--- config.mk ---
export PLATFORM = asap7
export DESIGN_NAME = data_ram_arbiter
export DESIGN_NICKNAME = d
export VERILOG_FILES = /design/src/rtl/data_ram_arbiter.sv
export SDC_FILE = /design/constraint.sdc
export NUM_CORES = 1
export LEC_CHECK = 0
export BUFFER_PORTS_ARGS = -buffer_cell BUFx2_ASAP7_75t_R
export CAP_MARGIN = 20
export CORE_MARGIN = 1.2
export CORE_UTILIZATION = 50
export CORNER = BC
export DETAILED_ROUTE_END_ITERATION = 10
export PLACE_DENSITY = 0.86
export SETUP_SLACK_MARGIN = 50.0
export SLEW_MARGIN = 20
export SYNTH_ARGS = -nofsm -noshare
export SYNTH_HDL_FRONTEND = slang
export SYNTH_SLANG_ARGS = --single-unit
--- constraint.sdc ---
# times in ps, capacitances in fF
create_clock -name clk -period 410 [get_ports clk]
set_clock_uncertainty 15 [all_clocks]
set_input_delay 82 -clock clk [delete_from_list [all_inputs] [get_ports clk]]
set_output_delay 82 -clock clk [all_outputs]
set_load 2 [all_outputs]
--- src/rtl/data_ram_arbiter.sv ---
// rtl/data_ram_arbiter.sv - round-robin two-master arbiter and single-cycle sequencer for data_ram
module data_ram_arbiter #(
    parameter int DEPTH = 1024,
    parameter int AW    = 32
) (
    input  logic          clk,
    input  logic          rst_n,
    input  logic          m0_req,
    input  logic          m0_we,
    input  logic [AW-1:0] m0_addr,
    input  logic [31:0]   m0_wdata,
    input  logic          m1_req,
    input  logic          m1_we,
    input  logic [AW-1:0] m1_addr,
    input  logic [31:0]   m1_wdata,
    output logic          m0_gnt,
    output logic          m0_ack,
    output logic          m0_err,
    output logic [31:0]   m0_rdata,
    output logic          m1_gnt,
    output logic          m1_ack,
    output logic          m1_err,
    output logic [31:0]   m1_rdata,
    output logic          ram_we,
    output logic          ram_re,
    output logic [AW-1:0] ram_a,
    output logic [31:0]   ram_wd,
    input  logic [31:0]   ram_rd
);

    typedef enum logic {IDLE, ACCESS} state_t;

    localparam logic [AW-1:0] DEPTH_W = AW'(DEPTH);

    state_t        state;
    logic          owner;
    logic          last;
    logic          cmd_we;
    logic          cmd_bad;

    logic          in_access;
    logic          el0;
    logic          el1;
    logic          win_valid;
    logic          win;
    logic          win_we;
    logic [AW-1:0] win_addr;
    logic [31:0]   win_wdata;
    logic          win_bad;

    // The owner of the current access is masked so it cannot be granted twice in a row.
    always_comb begin
        in_access = (state == ACCESS);
        el0       = m0_req & ~(in_access & ~owner);
        el1       = m1_req & ~(in_access & owner);
        win_valid = el0 | el1;
        win       = (el0 & el1) ? ~last : el1;
        win_we    = win ? m1_we    : m0_we;
        win_addr  = win ? m1_addr  : m0_addr;
        win_wdata = win ? m1_wdata : m0_wdata;
        win_bad   = (win_addr[1:0] != 2'b00) || ({2'b00, win_addr[AW-1:2]} >= DEPTH_W);
    end

    always_ff @(posedge clk or negedge rst_n) begin
        if (!rst_n) begin
            state    <= IDLE;
            owner    <= 1'b0;
            last     <= 1'b1;
            cmd_we   <= 1'b0;
            cmd_bad  <= 1'b0;
            ram_a    <= '0;
            ram_wd   <= '0;
            ram_we   <= 1'b0;
            ram_re   <= 1'b0;
            m0_gnt   <= 1'b0;
            m1_gnt   <= 1'b0;
            m0_ack   <= 1'b0;
            m1_ack   <= 1'b0;
            m0_err   <= 1'b0;
            m1_err   <= 1'b0;
            m0_rdata <= '0;
            m1_rdata <= '0;
        end else begin
            m0_ack <= in_access & ~owner;
            m1_ack <= in_access & owner;
            m0_err <= in_access & ~owner & cmd_bad;
            m1_err <= in_access & owner & cmd_bad;
            // Stores leave the owner's read data untouched; bad loads return zero.
            if (in_access && !cmd_we) begin
                if (owner) begin
                    m1_rdata <= cmd_bad ? 32'h0 : ram_rd;
                end else begin
                    m0_rdata <= cmd_bad ? 32'h0 : ram_rd;
                end
            end
            if (win_valid) begin
                state   <= ACCESS;
                owner   <= win;
                last    <= win;
                cmd_we  <= win_we;
                cmd_bad <= win_bad;
                ram_a   <= win_addr;
                ram_wd  <= win_wdata;
                ram_we  <= win_we & ~win_bad;
                ram_re  <= ~win_we & ~win_bad;
                m0_gnt  <= ~win;
                m1_gnt  <= win;
            end else begin
                state   <= IDLE;
                ram_we  <= 1'b0;
                ram_re  <= 1'b0;
                m0_gnt  <= 1'b0;
                m1_gnt  <= 1'b0;
            end
        end
    end

endmodule
==> impl_metrics.ini, run 1 <==
[run_status]
outcome = finished clean

[timing]
drv_slew = 0
slew_headroom_pct = 40.5
finalHoldViolCount = 0
finalSetupTns_ps = 0
tightestPinTransition_ps = 191
max_clock_freq_mhz = 3250
final-setup-viol-count = 0
rsz0062_at_grt = no
period_share_pct = 74.9
fin_crit_ps = 307

[placed_design]
dp_hpwl_um = 1920
dp_cells = 1208
io_buffers = 301
place_congestion = 0.574

[setup_path]
cp_max_fo = 42
endpoint_kind = register
start_kind = register
crit_required_ps = 450
arrival_ps = 347
criticalPathCategory = register to register

[route]
drt_iter0_markers = 177
dr.pass1.iters = 3
via_count = 7739
ant_nets = 0
routedWlPerCell_um = 2.01
postRouteWirelength_um = 2490
drc = 0
vias_per_cell = 6.24

[cells_and_area]
n_fill_cell = 998
layout-drive-gt1-share_pct = 39.5
regArea_um2 = 53.5
multi_input_area_um2 = 35.6
finalNonFillerCells = 1240
nets = 1292
synthToLayoutAreaGrowth_pct = 34.4
diodes = 0

[power]
ir_drop_v = 0.00461
leakage_nw = 63.5
finalPower_w = 0.00161
powerDensity_nw_per_um2 = 12200

[clocking]
cts_made_buffers = 17
cts_tree = done
cts_hold_buffers = 0
htreeDepth = 4
path_clk_slew_ps = 15
cts_sinks = 141
cts_buffer_depth = 2
post-cts-setup-buffer-count = 0
cts_resized = 0
clk_latency_ps = 61
ctsRootBufferMaster = BUFx4

[global_routing]
grt_pass1_vias = 7466
overflow = 0
grt_start_max_net_pins = 72
track_usage_pct = 11.1
grt_pass1_wl_um = 3780

[floorplan]
rows = 51
core-area_um2 = 193
start_util_pct = 51.2
fp.dieW_um = 16.4
dieArea_um2 = 271
io_pins = 302
die_height_um = 16.4

[min_path]
hold_path.class = input port to asynchronous set/reset pin

[synthesis]
yosysWarnings = 1
avgSynthCellArea_um2 = 0.141
synth_largest_area_cell = DFFASRHQNx1
yosys.area.top_type_share_pct = 54.2
synthTopCellsByArea = DFFASRHQNx1 54%, AO21x1 10%, INVx1 6.3%
synthFlopType = DFFASRHQNx1
ys_types = 26
synth_area_um2 = 98.7
synthCells = 700
ys_async_sr_fraction_pct = 100
ys_seq_elements = 141
ys_seq_area_share_pct = 54.2

[job]
maxCapViolations = 0
==> report_power, final <==
| part | total [W] | internal, W | leakage [nW] | switching [W] |
|---|---|---|---|---|
| logic | 0.000546 | 0.000246 | 43.4 | 0.000300 |
| clock network | 0.000523 | 0.000312 | 4.68 | 0.000211 |
| registers | 0.000546 | 0.000513 | 15.4 | 0.0000332 |
==> state kept, by name (all words and copies together), names as in the netlist, 32 cells and up <==
name,flops
m0_rdata,32
m1_rdata,32
ram_wd,32
ram_a,32
==> cell families (layout without fill, tap and decap cells) <==
| group | count (synthesis) | after routing | synth area share, % |
|---|---|---|---|
| compound gates | 188 | 188 | 19.4 |
| flops | 141 | 141 | 54.2 |
| simple gates | 185 | 185 | 16.6 |
| buf+inv | 185 | 483 | 9.75 |
| other cells | 1 | 141 | 0.0443 |
==> per-layer routing <==
metal / part of all wire, % / wire (um) / track usage [%]
M7: 0 / 0 / 0
M6: 0 / 0 / 0
M3: 43 / 1060 / 20.2
M4: 19 / 470 / 7.81
M5: 8.2 / 205 / 5.06
M2: 30 / 747 / 22.1
==> path summary, 6_finish.rpt <==
| check | from | endpoint | slack, ps | depth (start not counted) |
|---|---|---|---|---|
| max in group asynchronous | rst_n | ram_a[26] | 262 | 3 |
| min | rst_n | m1_rdata[16] | 7 | 1 |
| max reg2reg | owner | ram_a[4] | 103 | 6 |
| max | owner | ram_a[4] | 103 | 6 |
| min reg2reg | last | last | 24 | 1 |
| min in group clk | m0_wdata[28] | ram_wd[28] | 17 | 2 |
==> worst max-delay path, cell delays in order (launching register included) <==
cell and delay, ps:
DFFASRHQNx1 60, OAI21x1 20, AO31x2 52, INVx2 48, BUFx3 45, AO22x1 28, AO21x1 16
==> cell type report <==
class	instances	share of cell area, %
Clock inverter	7	0.473
Tap cell	102	2.24
Timing Repair Buffer	309	17.4
Clock buffer	24	3.40
Inverter	143	4.74
Tie cell	141	4.65
Sequential cell	141	40.3
Multi-Input combinational cell	373	26.8
==> cell usage after synthesis (all sizes together) (2+ instances only) <==
cell type	count
AOI21	2
NOR2	66
OA21	24
NAND2	3
INV	143
AND2	63
OR3	21
BUF	42
AO22	41
DFFASRHQN	141
AOI22	2
AO21	114
OR4	10
OR2	17
AND3	4
==> metrics by stage <==
stage,util (%),hold WS [ps],instance area (um^2),setup WS (ps)
6_report,68.8,7.23,133,103
5_1_grt,68.8,6.37,133,94.2
4_1_cts,68.7,15.4,132,109
3_5_place_dp,66.0,24.3,127,83.7
3_3_place_gp,66.0,23.9,127,85.0
2_1_floorplan,-,23.1,105,178
==> cells in the final DEF, fill, tap and decap left out, types with 2 or more instances in the layout <==
master	count
BUFx2	302
INVx1	141
DFFASRHQNx1	141
TIEHIx1	141
AO21x1	114
NOR2x1	66
AND2x2	63
AO22x1	41
OA21x2	24
OR3x1	21
OR2x2	17
BUFx10	16
OR4x1	10
BUFx3	6
INVx5	4
NAND2x1	3
AND3x2	3
BUFx8	3
INVx3	3
INVx2	2
AOI21x1	2
AOI22x1	2
BUFx12	2
BUFx6f	2
Power figures use the tool's default switching activity.
==> run 2: changes to the inputs <==
--- a/config.mk
+++ b/config.mk
@@ -5,13 +5,14 @@
 export SDC_FILE = /design/constraint.sdc
 export NUM_CORES = 1
 export LEC_CHECK = 0
+export ABC_AREA = 1
 export BUFFER_PORTS_ARGS = -buffer_cell BUFx2_ASAP7_75t_R
 export CAP_MARGIN = 20
 export CORE_MARGIN = 1.2
-export CORE_UTILIZATION = 50
+export CORE_UTILIZATION = 46
 export CORNER = BC
 export DETAILED_ROUTE_END_ITERATION = 10
-export PLACE_DENSITY = 0.86
+export PLACE_DENSITY = 0.84
 export SETUP_SLACK_MARGIN = 50.0
 export SLEW_MARGIN = 20
 export SYNTH_ARGS = -nofsm -noshare
==> constraint.sdc (replaced) <==
# times in ps, capacitances in fF
create_clock -name clk -period 280 [get_ports clk]
set_clock_uncertainty 15 [all_clocks]
set_input_delay 56 -clock clk [delete_from_list [all_inputs] [get_ports clk]]
set_output_delay 56 -clock clk [all_outputs]
set_load 2 [all_outputs]
==> run 2 against run 1 <==
Routed wire length rose by 17%. Flip-flop and latch count did not move. Critical path depth rose by 6. Fmax rose by 25%. Sequential power rose by 46%. Worst hold slack got worse by 5.0 ps. First-iteration DRC count rose by 54%. Die area rose by 10%. Global-route usage rose by 0.32 points. Synthesized cell count rose by 4.6%. Critical path type unchanged.
==> impl_metrics.ini, run 2 <==
[cells_and_area]
final_common_cell = BUFx2
synthToLayoutAreaGrowth_pct = 43.6
diodes = 0
fin_area_um2 = 146
nets = 1450
n_fill_cell = 1067
most-common-layout-cells = 402 x BUFx2, 156 x INVx1, 141 x DFFASRHQNx1, 141 x TIEHIx1, 121 x AND3x1
layout-drive-gt1-share_pct = 38.8

[timing]
final-setup-viol-count = 0
max_clock_freq_mhz = 4070
slew_headroom_pct = 59.1
tightestPinTransition_ps = 131
finalSetupTns_ps = 0
drv_slew = 0
finalHoldViolCount = 0
period_share_pct = 87.7
fin_crit_ps = 245
rsz0062_at_grt = yes

[route]
ant_nets = 0
drc = 0
via_count = 9157
m2_length_um = 846
drt_iter0_markers = 273
wl_m4_um = 470
dr.pass1.iters = 6
postRouteWirelength_um = 2910
routedWlPerCell_um = 2.07
vias_per_cell = 6.52
wl_m3_um = 1360

[clocking]
clk_latency_ps = 61
htreeDepth = 4
path_clk_slew_ps = 13
cts_buffer_depth = 2
cts_sinks = 141
ctsRootBufferMaster = BUFx4
cts_made_buffers = 17
cts_tree = done

[min_path]
hold_path.class = input port to register
whs_endpoint = m1_rdata[19]
worstHoldStart = ram_rd[19]
hold_depth = 3

[power]
ir_drop_v = 0.00506
leakage_nw = 71.7
powerDensity_nw_per_um2 = 17400

[synthesis]
synthFlopType = DFFASRHQNx1
ys_seq_area_share_pct = 52.6
synthTopCellsByArea = DFFASRHQNx1 53%, AND3x1 10%, AO21x1 7.7%
synth_area_um2 = 102
synth_common_cells = 158 x INVx1, 141 x DFFASRHQNx1, 121 x AND3x1, 89 x AO21x1, 50 x NAND2x1
ys_types = 22
avgSynthCellArea_um2 = 0.139
ys_async_sr_fraction_pct = 100
yosysMostFrequentCell = INVx1
yosysWarnings = 1
yosys.area.top_type_share_pct = 52.6
ys_seq_elements = 141
synth_largest_area_cell = DFFASRHQNx1
synthCells = 732

[global_routing]
grt_pass1_wl_um = 4360
grt_start_max_net_pins = 67
track_usage_pct = 11.4
grt_pass1_vias = 8464
overflow = 0

[setup_path]
start_kind = register
crit_required_ps = 310
crit_chain = BUFx3 -> OAI21x1 -> INVx2 -> OAI21x1 -> BUFx3 -> NAND2x1 -> OAI21x1 -> INVx1 -> NOR2x1 -> NAND2x1 -> NOR2x1 -> AOI21x1
critPathMaxStageDelay_ps = 43
worst_r2r_endpoint = cmd_bad
ff2ff_setup_slack_ps = 35
cp_common_cell = OAI21x1
cp_max_fo = 10
arrival_ps = 276
timing.rr.start = owner
worstRegToRegCells = 12
slowest_stage = DFFASRHQNx1
criticalPathCategory = register to register
endpoint_kind = register

[floorplan]
core-area_um2 = 216
start_util_pct = 47.1
fp.dieW_um = 17.3
dieArea_um2 = 298
rows = 54
io_pins = 302
die_height_um = 17.3

[placed_design]
placed_cell_area_um2 = 131
place_congestion = 0.578
dp_hpwl_um = 2060
io_buffers = 301

[job]
maxCapViolations = 0

[run_status]
outcome = finished clean
run 2: cell types whose count changed after synthesis, moves of 20 or more:
cell / previous run / this run
AND3x1: 2 / 121
AO221x1: 1 / 41
AO22x1: 41 / 0
AND2x2: 63 / 7
OR3x1: 21 / 0
AO21x1: 114 / 89
NAND2x1: 3 / 50
NOR2x1: 66 / 35
OA21x2: 24 / 4
run 2: through the flow:
| step | utilization [%] | setup WS, ps | std cells | total power (W) | hold slack, ps |
|---|---|---|---|---|---|
| 2_1_floorplan | - | 50.3 | 872 | 0.00145 | 15.2 |
| 4_1_cts | 66.7 | 40.4 | 1384 | 0.00250 | 0.265 |
| 3_3_place_gp | 60.8 | 23.3 | 1251 | 0.00172 | 32.6 |
| 5_1_grt | 67.7 | 27.2 | 1405 | 0.00261 | 0.256 |
| 3_5_place_dp | 60.8 | 19.3 | 1251 | 0.00173 | 32.5 |
| 6_report | 67.7 | 34.6 | 1405 | 0.00254 | 2.26 |
run 2: cells by family (layout without fill, tap and decap cells):
kind of cell    count (synthesis)  count (layout)  share of synthesized area, %
simple gates                  227             227                          20.4
other cells                     1             141                        0.0430
flops                         141             141                          52.6
buf+inv                       211             636                          10.9
compound gates                152             152                          16.1
run 2: metal layers:
layer	global-route usage, %	up-vias	part of all wire [%]
M2	24.3	4643	29
M3	22.2	956	47
M1	-	3320	-
M4	4.22	234	16
M5	5.46	2	8.0
M7	0.114	-	0.10
M6	0	2	0
run 2: power breakdown:
| group | internal (W) | leakage (nW) | switching [W] | total (W) |
|---|---|---|---|---|
| sequential | 0.000750 | 15.3 | 0.0000459 | 0.000796 |
| clock | 0.000379 | 4.29 | 0.000343 | 0.000723 |
| combinational | 0.000445 | 52.1 | 0.000573 | 0.00102 |
| total | 0.00157 | 71.7 | 0.000962 | 0.00254 |
run 2: area by class of cell:
type | instances | area, um^2 | share of cell area [%]
repair buffers | 443 | 33.8 | 23.1
flip-flops and latches | 141 | 53.5 | 36.6
well taps | 108 | 3.15 | 2.16
clock buffers | 19 | 3.51 | 2.41
inverters | 161 | 7.12 | 4.87
multi-input cells | 379 | 37.1 | 25.4
clock inverters | 13 | 1.69 | 1.16
tie cells | 141 | 6.17 | 4.23
run 2: worst max path at each step:
| stage | cells after the start | slack [ps] | start | end |
|---|---|---|---|---|
| after floorplan | 13 | 50 | owner | cmd_bad |
| after global placement | 11 | 23 | in_access | cmd_bad |
| after detailed placement | 11 | 19 | in_access | cmd_bad |
| after CTS | 11 | 40 | in_access | cmd_bad |
| after global routing | 12 | 27 | owner | cmd_bad |
| final | 12 | 35 | owner | cmd_bad |
run 2: what timing repair did:
item                       4_1_cts  5_1_grt
pin swaps                        1        8
setup buffers                    9        9
setup endpoints to repair       56       48
gates resized for setup          5       13
hold endpoints to repair        82       14
cloned                           2        2
hold buffers                    90       10
run 2: worst max-delay path, delay by kind of cell, from the launching register on:
family,cells,cell delay [ps]
AOI/OAI and AO/OA,4,55
and+or+nand+nor,4,45
DFF,1,43
buffers and inverters,4,68
==> run 3: changes to the inputs <==
--- a/config.mk
+++ b/config.mk
@@ -8,6 +8,7 @@
 export ABC_AREA = 1
 export BUFFER_PORTS_ARGS = -buffer_cell BUFx2_ASAP7_75t_R
 export CAP_MARGIN = 20
+export CORE_ASPECT_RATIO = 1.4
 export CORE_MARGIN = 1.2
 export CORE_UTILIZATION = 46
 export CORNER = BC
==> run 3 against run 2 <==
Worst setup slack improved by 1.9 ps. Flip-flop and latch count did not move. Worst hold slack improved by 0.86 ps. Combinational power barely moved. Total power rose by 2.4%. Sequential power barely moved. Final cell count rose by 1.7%. Sequential share of layout area fell by 0.18 points. Clock power rose by 9.7%. Global-route usage fell by 0.073 points. Largest cell class unchanged. Non-clock buffer count rose by 4. Largest power group unchanged.
==> impl_metrics.ini, run 3 (synthesis gave the netlist of run 2 again) <==
[floorplan]
rows = 64
io_pins = 302
start_util_pct = 47.2
dieArea_um2 = 299
fp.dieW_um = 15.0
die_height_um = 20.0
core-area_um2 = 216

[cells_and_area]
fin_area_um2 = 147
layout-drive-gt1-share_pct = 38.9
diodes = 0
nets = 1454
finalNonFillerCells = 1429
final_common_cell = BUFx2
most-common-layout-cells = 405 x BUFx2, 156 x INVx1, 141 x DFFASRHQNx1, 141 x TIEHIx1, 121 x AND3x1
synthToLayoutAreaGrowth_pct = 44.3

[timing]
rsz0062_at_grt = yes
period_share_pct = 87.0
fin_crit_ps = 243
finalSetupTns_ps = 0
slew_headroom_pct = 45.2
holdWs_ps = 3.11
finalHoldViolCount = 0
setup_ws_ps = 36.5
final-setup-viol-count = 0
tightestPinTransition_ps = 175
drv_slew = 0
max_clock_freq_mhz = 4110

[placed_design]
dp_cells = 1275
dp_slack_ps = 20.3
dp_hpwl_um = 2040
placed_cell_area_um2 = 132
io_buffers = 301
place_congestion = 0.566

[clocking]
path_clk_slew_ps = 12
cts_buffer_depth = 2
cts_sinks = 141
htreeDepth = 4
clk_latency_ps = 62
ctsRootBufferMaster = BUFx4
cts_tree = done
cts_made_buffers = 17

[run_status]
outcome = finished clean

[route]
wl_m4_um = 430
drc = 0
dr.pass1.iters = 4
vias_per_cell = 6.35
postRouteWirelength_um = 2870
m2_length_um = 842
wl_m3_um = 1420
routedWlPerCell_um = 2.01
ant_nets = 0
drt_iter0_markers = 310
via_count = 9072

[global_routing]
overflow = 0
grt_start_max_net_pins = 67
grt_pass1_wl_um = 4330
track_usage_pct = 11.3
grt_pass1_vias = 8330

[setup_path]
start_kind = register
crit_path_end = cmd_bad
timing.rr.start = owner
endpoint_kind = register
crit_required_ps = 312
criticalPathCategory = register to register
cp_max_fo = 13
cp-startpoint = owner
worstRegToRegCells = 11
worst_r2r_endpoint = cmd_bad
arrival_ps = 275
ff2ff_setup_slack_ps = 37

[power]
ir_drop_v = 0.00576
powerDensity_nw_per_um2 = 17700
leakage_nw = 72.0

[job]
maxCapViolations = 0

[min_path]
hold_path.class = input port to register
worstHoldStart = m1_addr[11]
## run 3: changes by cell type in the layout (fill, tap and decap cells not counted)
cell,delta
BUFx6f,-4
BUFx5,-1
BUFx12,+3
NAND2x1,+1
NAND2x2,-1
CKINVDCx5p33,-1
BUFx2,+3
BUFx3,+2
CKINVDCx6p67,-1
INVx5,-1
BUFx8,+2
BUFx4f,+2
## run 3: layer usage
layer / GRT usage (%) / vias to the layer above / part of all wire (%)
M2: 23.1 / 4681 / 29
M7: 0 / - / 0
M6: 0 / 0 / 0
M3: 22.6 / 886 / 49
M1: - / 3328 / -
M5: 5.01 / 0 / 6.4
M4: 4.96 / 177 / 15
## run 3: worst min path at each step
stage	slack [ps]	cells after the start	end
5_1_grt	0.1	3	m0_rdata[18]
6_report	3	3	ram_a[11]
4_1_cts	0.2	3	m0_rdata[16]
3_5_place_dp	32	2	m0_rdata[26]
2_1_floorplan	15	0	last
3_3_place_gp	33	2	m0_rdata[1]
## run 3: cell type report
class                   instances  area [um^2]
repair buffers                447         33.8
fillers                       997         68.9
tie cells                     141         6.17
well taps                     128         3.73
flip-flops and latches        141         53.5
clock inverters                10        0.919
inverters                     161         7.12
multi-input cells             379         37.0
clock buffers                  22         4.42
## run 3: what timing repair did
action / CTS / global route
gates cloned: 1 / 2
hold buffers: 86 / 19
endpoints found under the hold margin: 68 / 27
setup buffers: 4 / 10
pin swaps: 0 / 2
setup endpoints to repair: 43 / 95
gates resized for setup: 5 / 10
## run 3: stage by stage
step                      utilization [%]  power [W]
after floorplan                         -    0.00145
after global placement               61.1    0.00172
after detailed placement             61.1    0.00173
after CTS                            66.8    0.00256
after global routing                 68.1    0.00267
final                                68.1    0.00260
## run 3: power by group
group          switching [W]  internal (W)  total (W)  leakage, nW
clock network       0.000330      0.000463   0.000793         4.90
registers          0.0000469      0.000751   0.000798         15.3
logic               0.000567      0.000439    0.00101         51.8
## run 3: critical path, cell delays in order, from the launching register on
cell and delay, ps:
DFFASRHQNx1 55, INVx2 15, OAI21x1 11, OAI21x1 19, BUFx6f 25, NAND2x1 10, NAND2x1 12, NOR2x1 12
AND2x2 17, NAND2x1 10, NOR2x1 10, AOI21x1 10
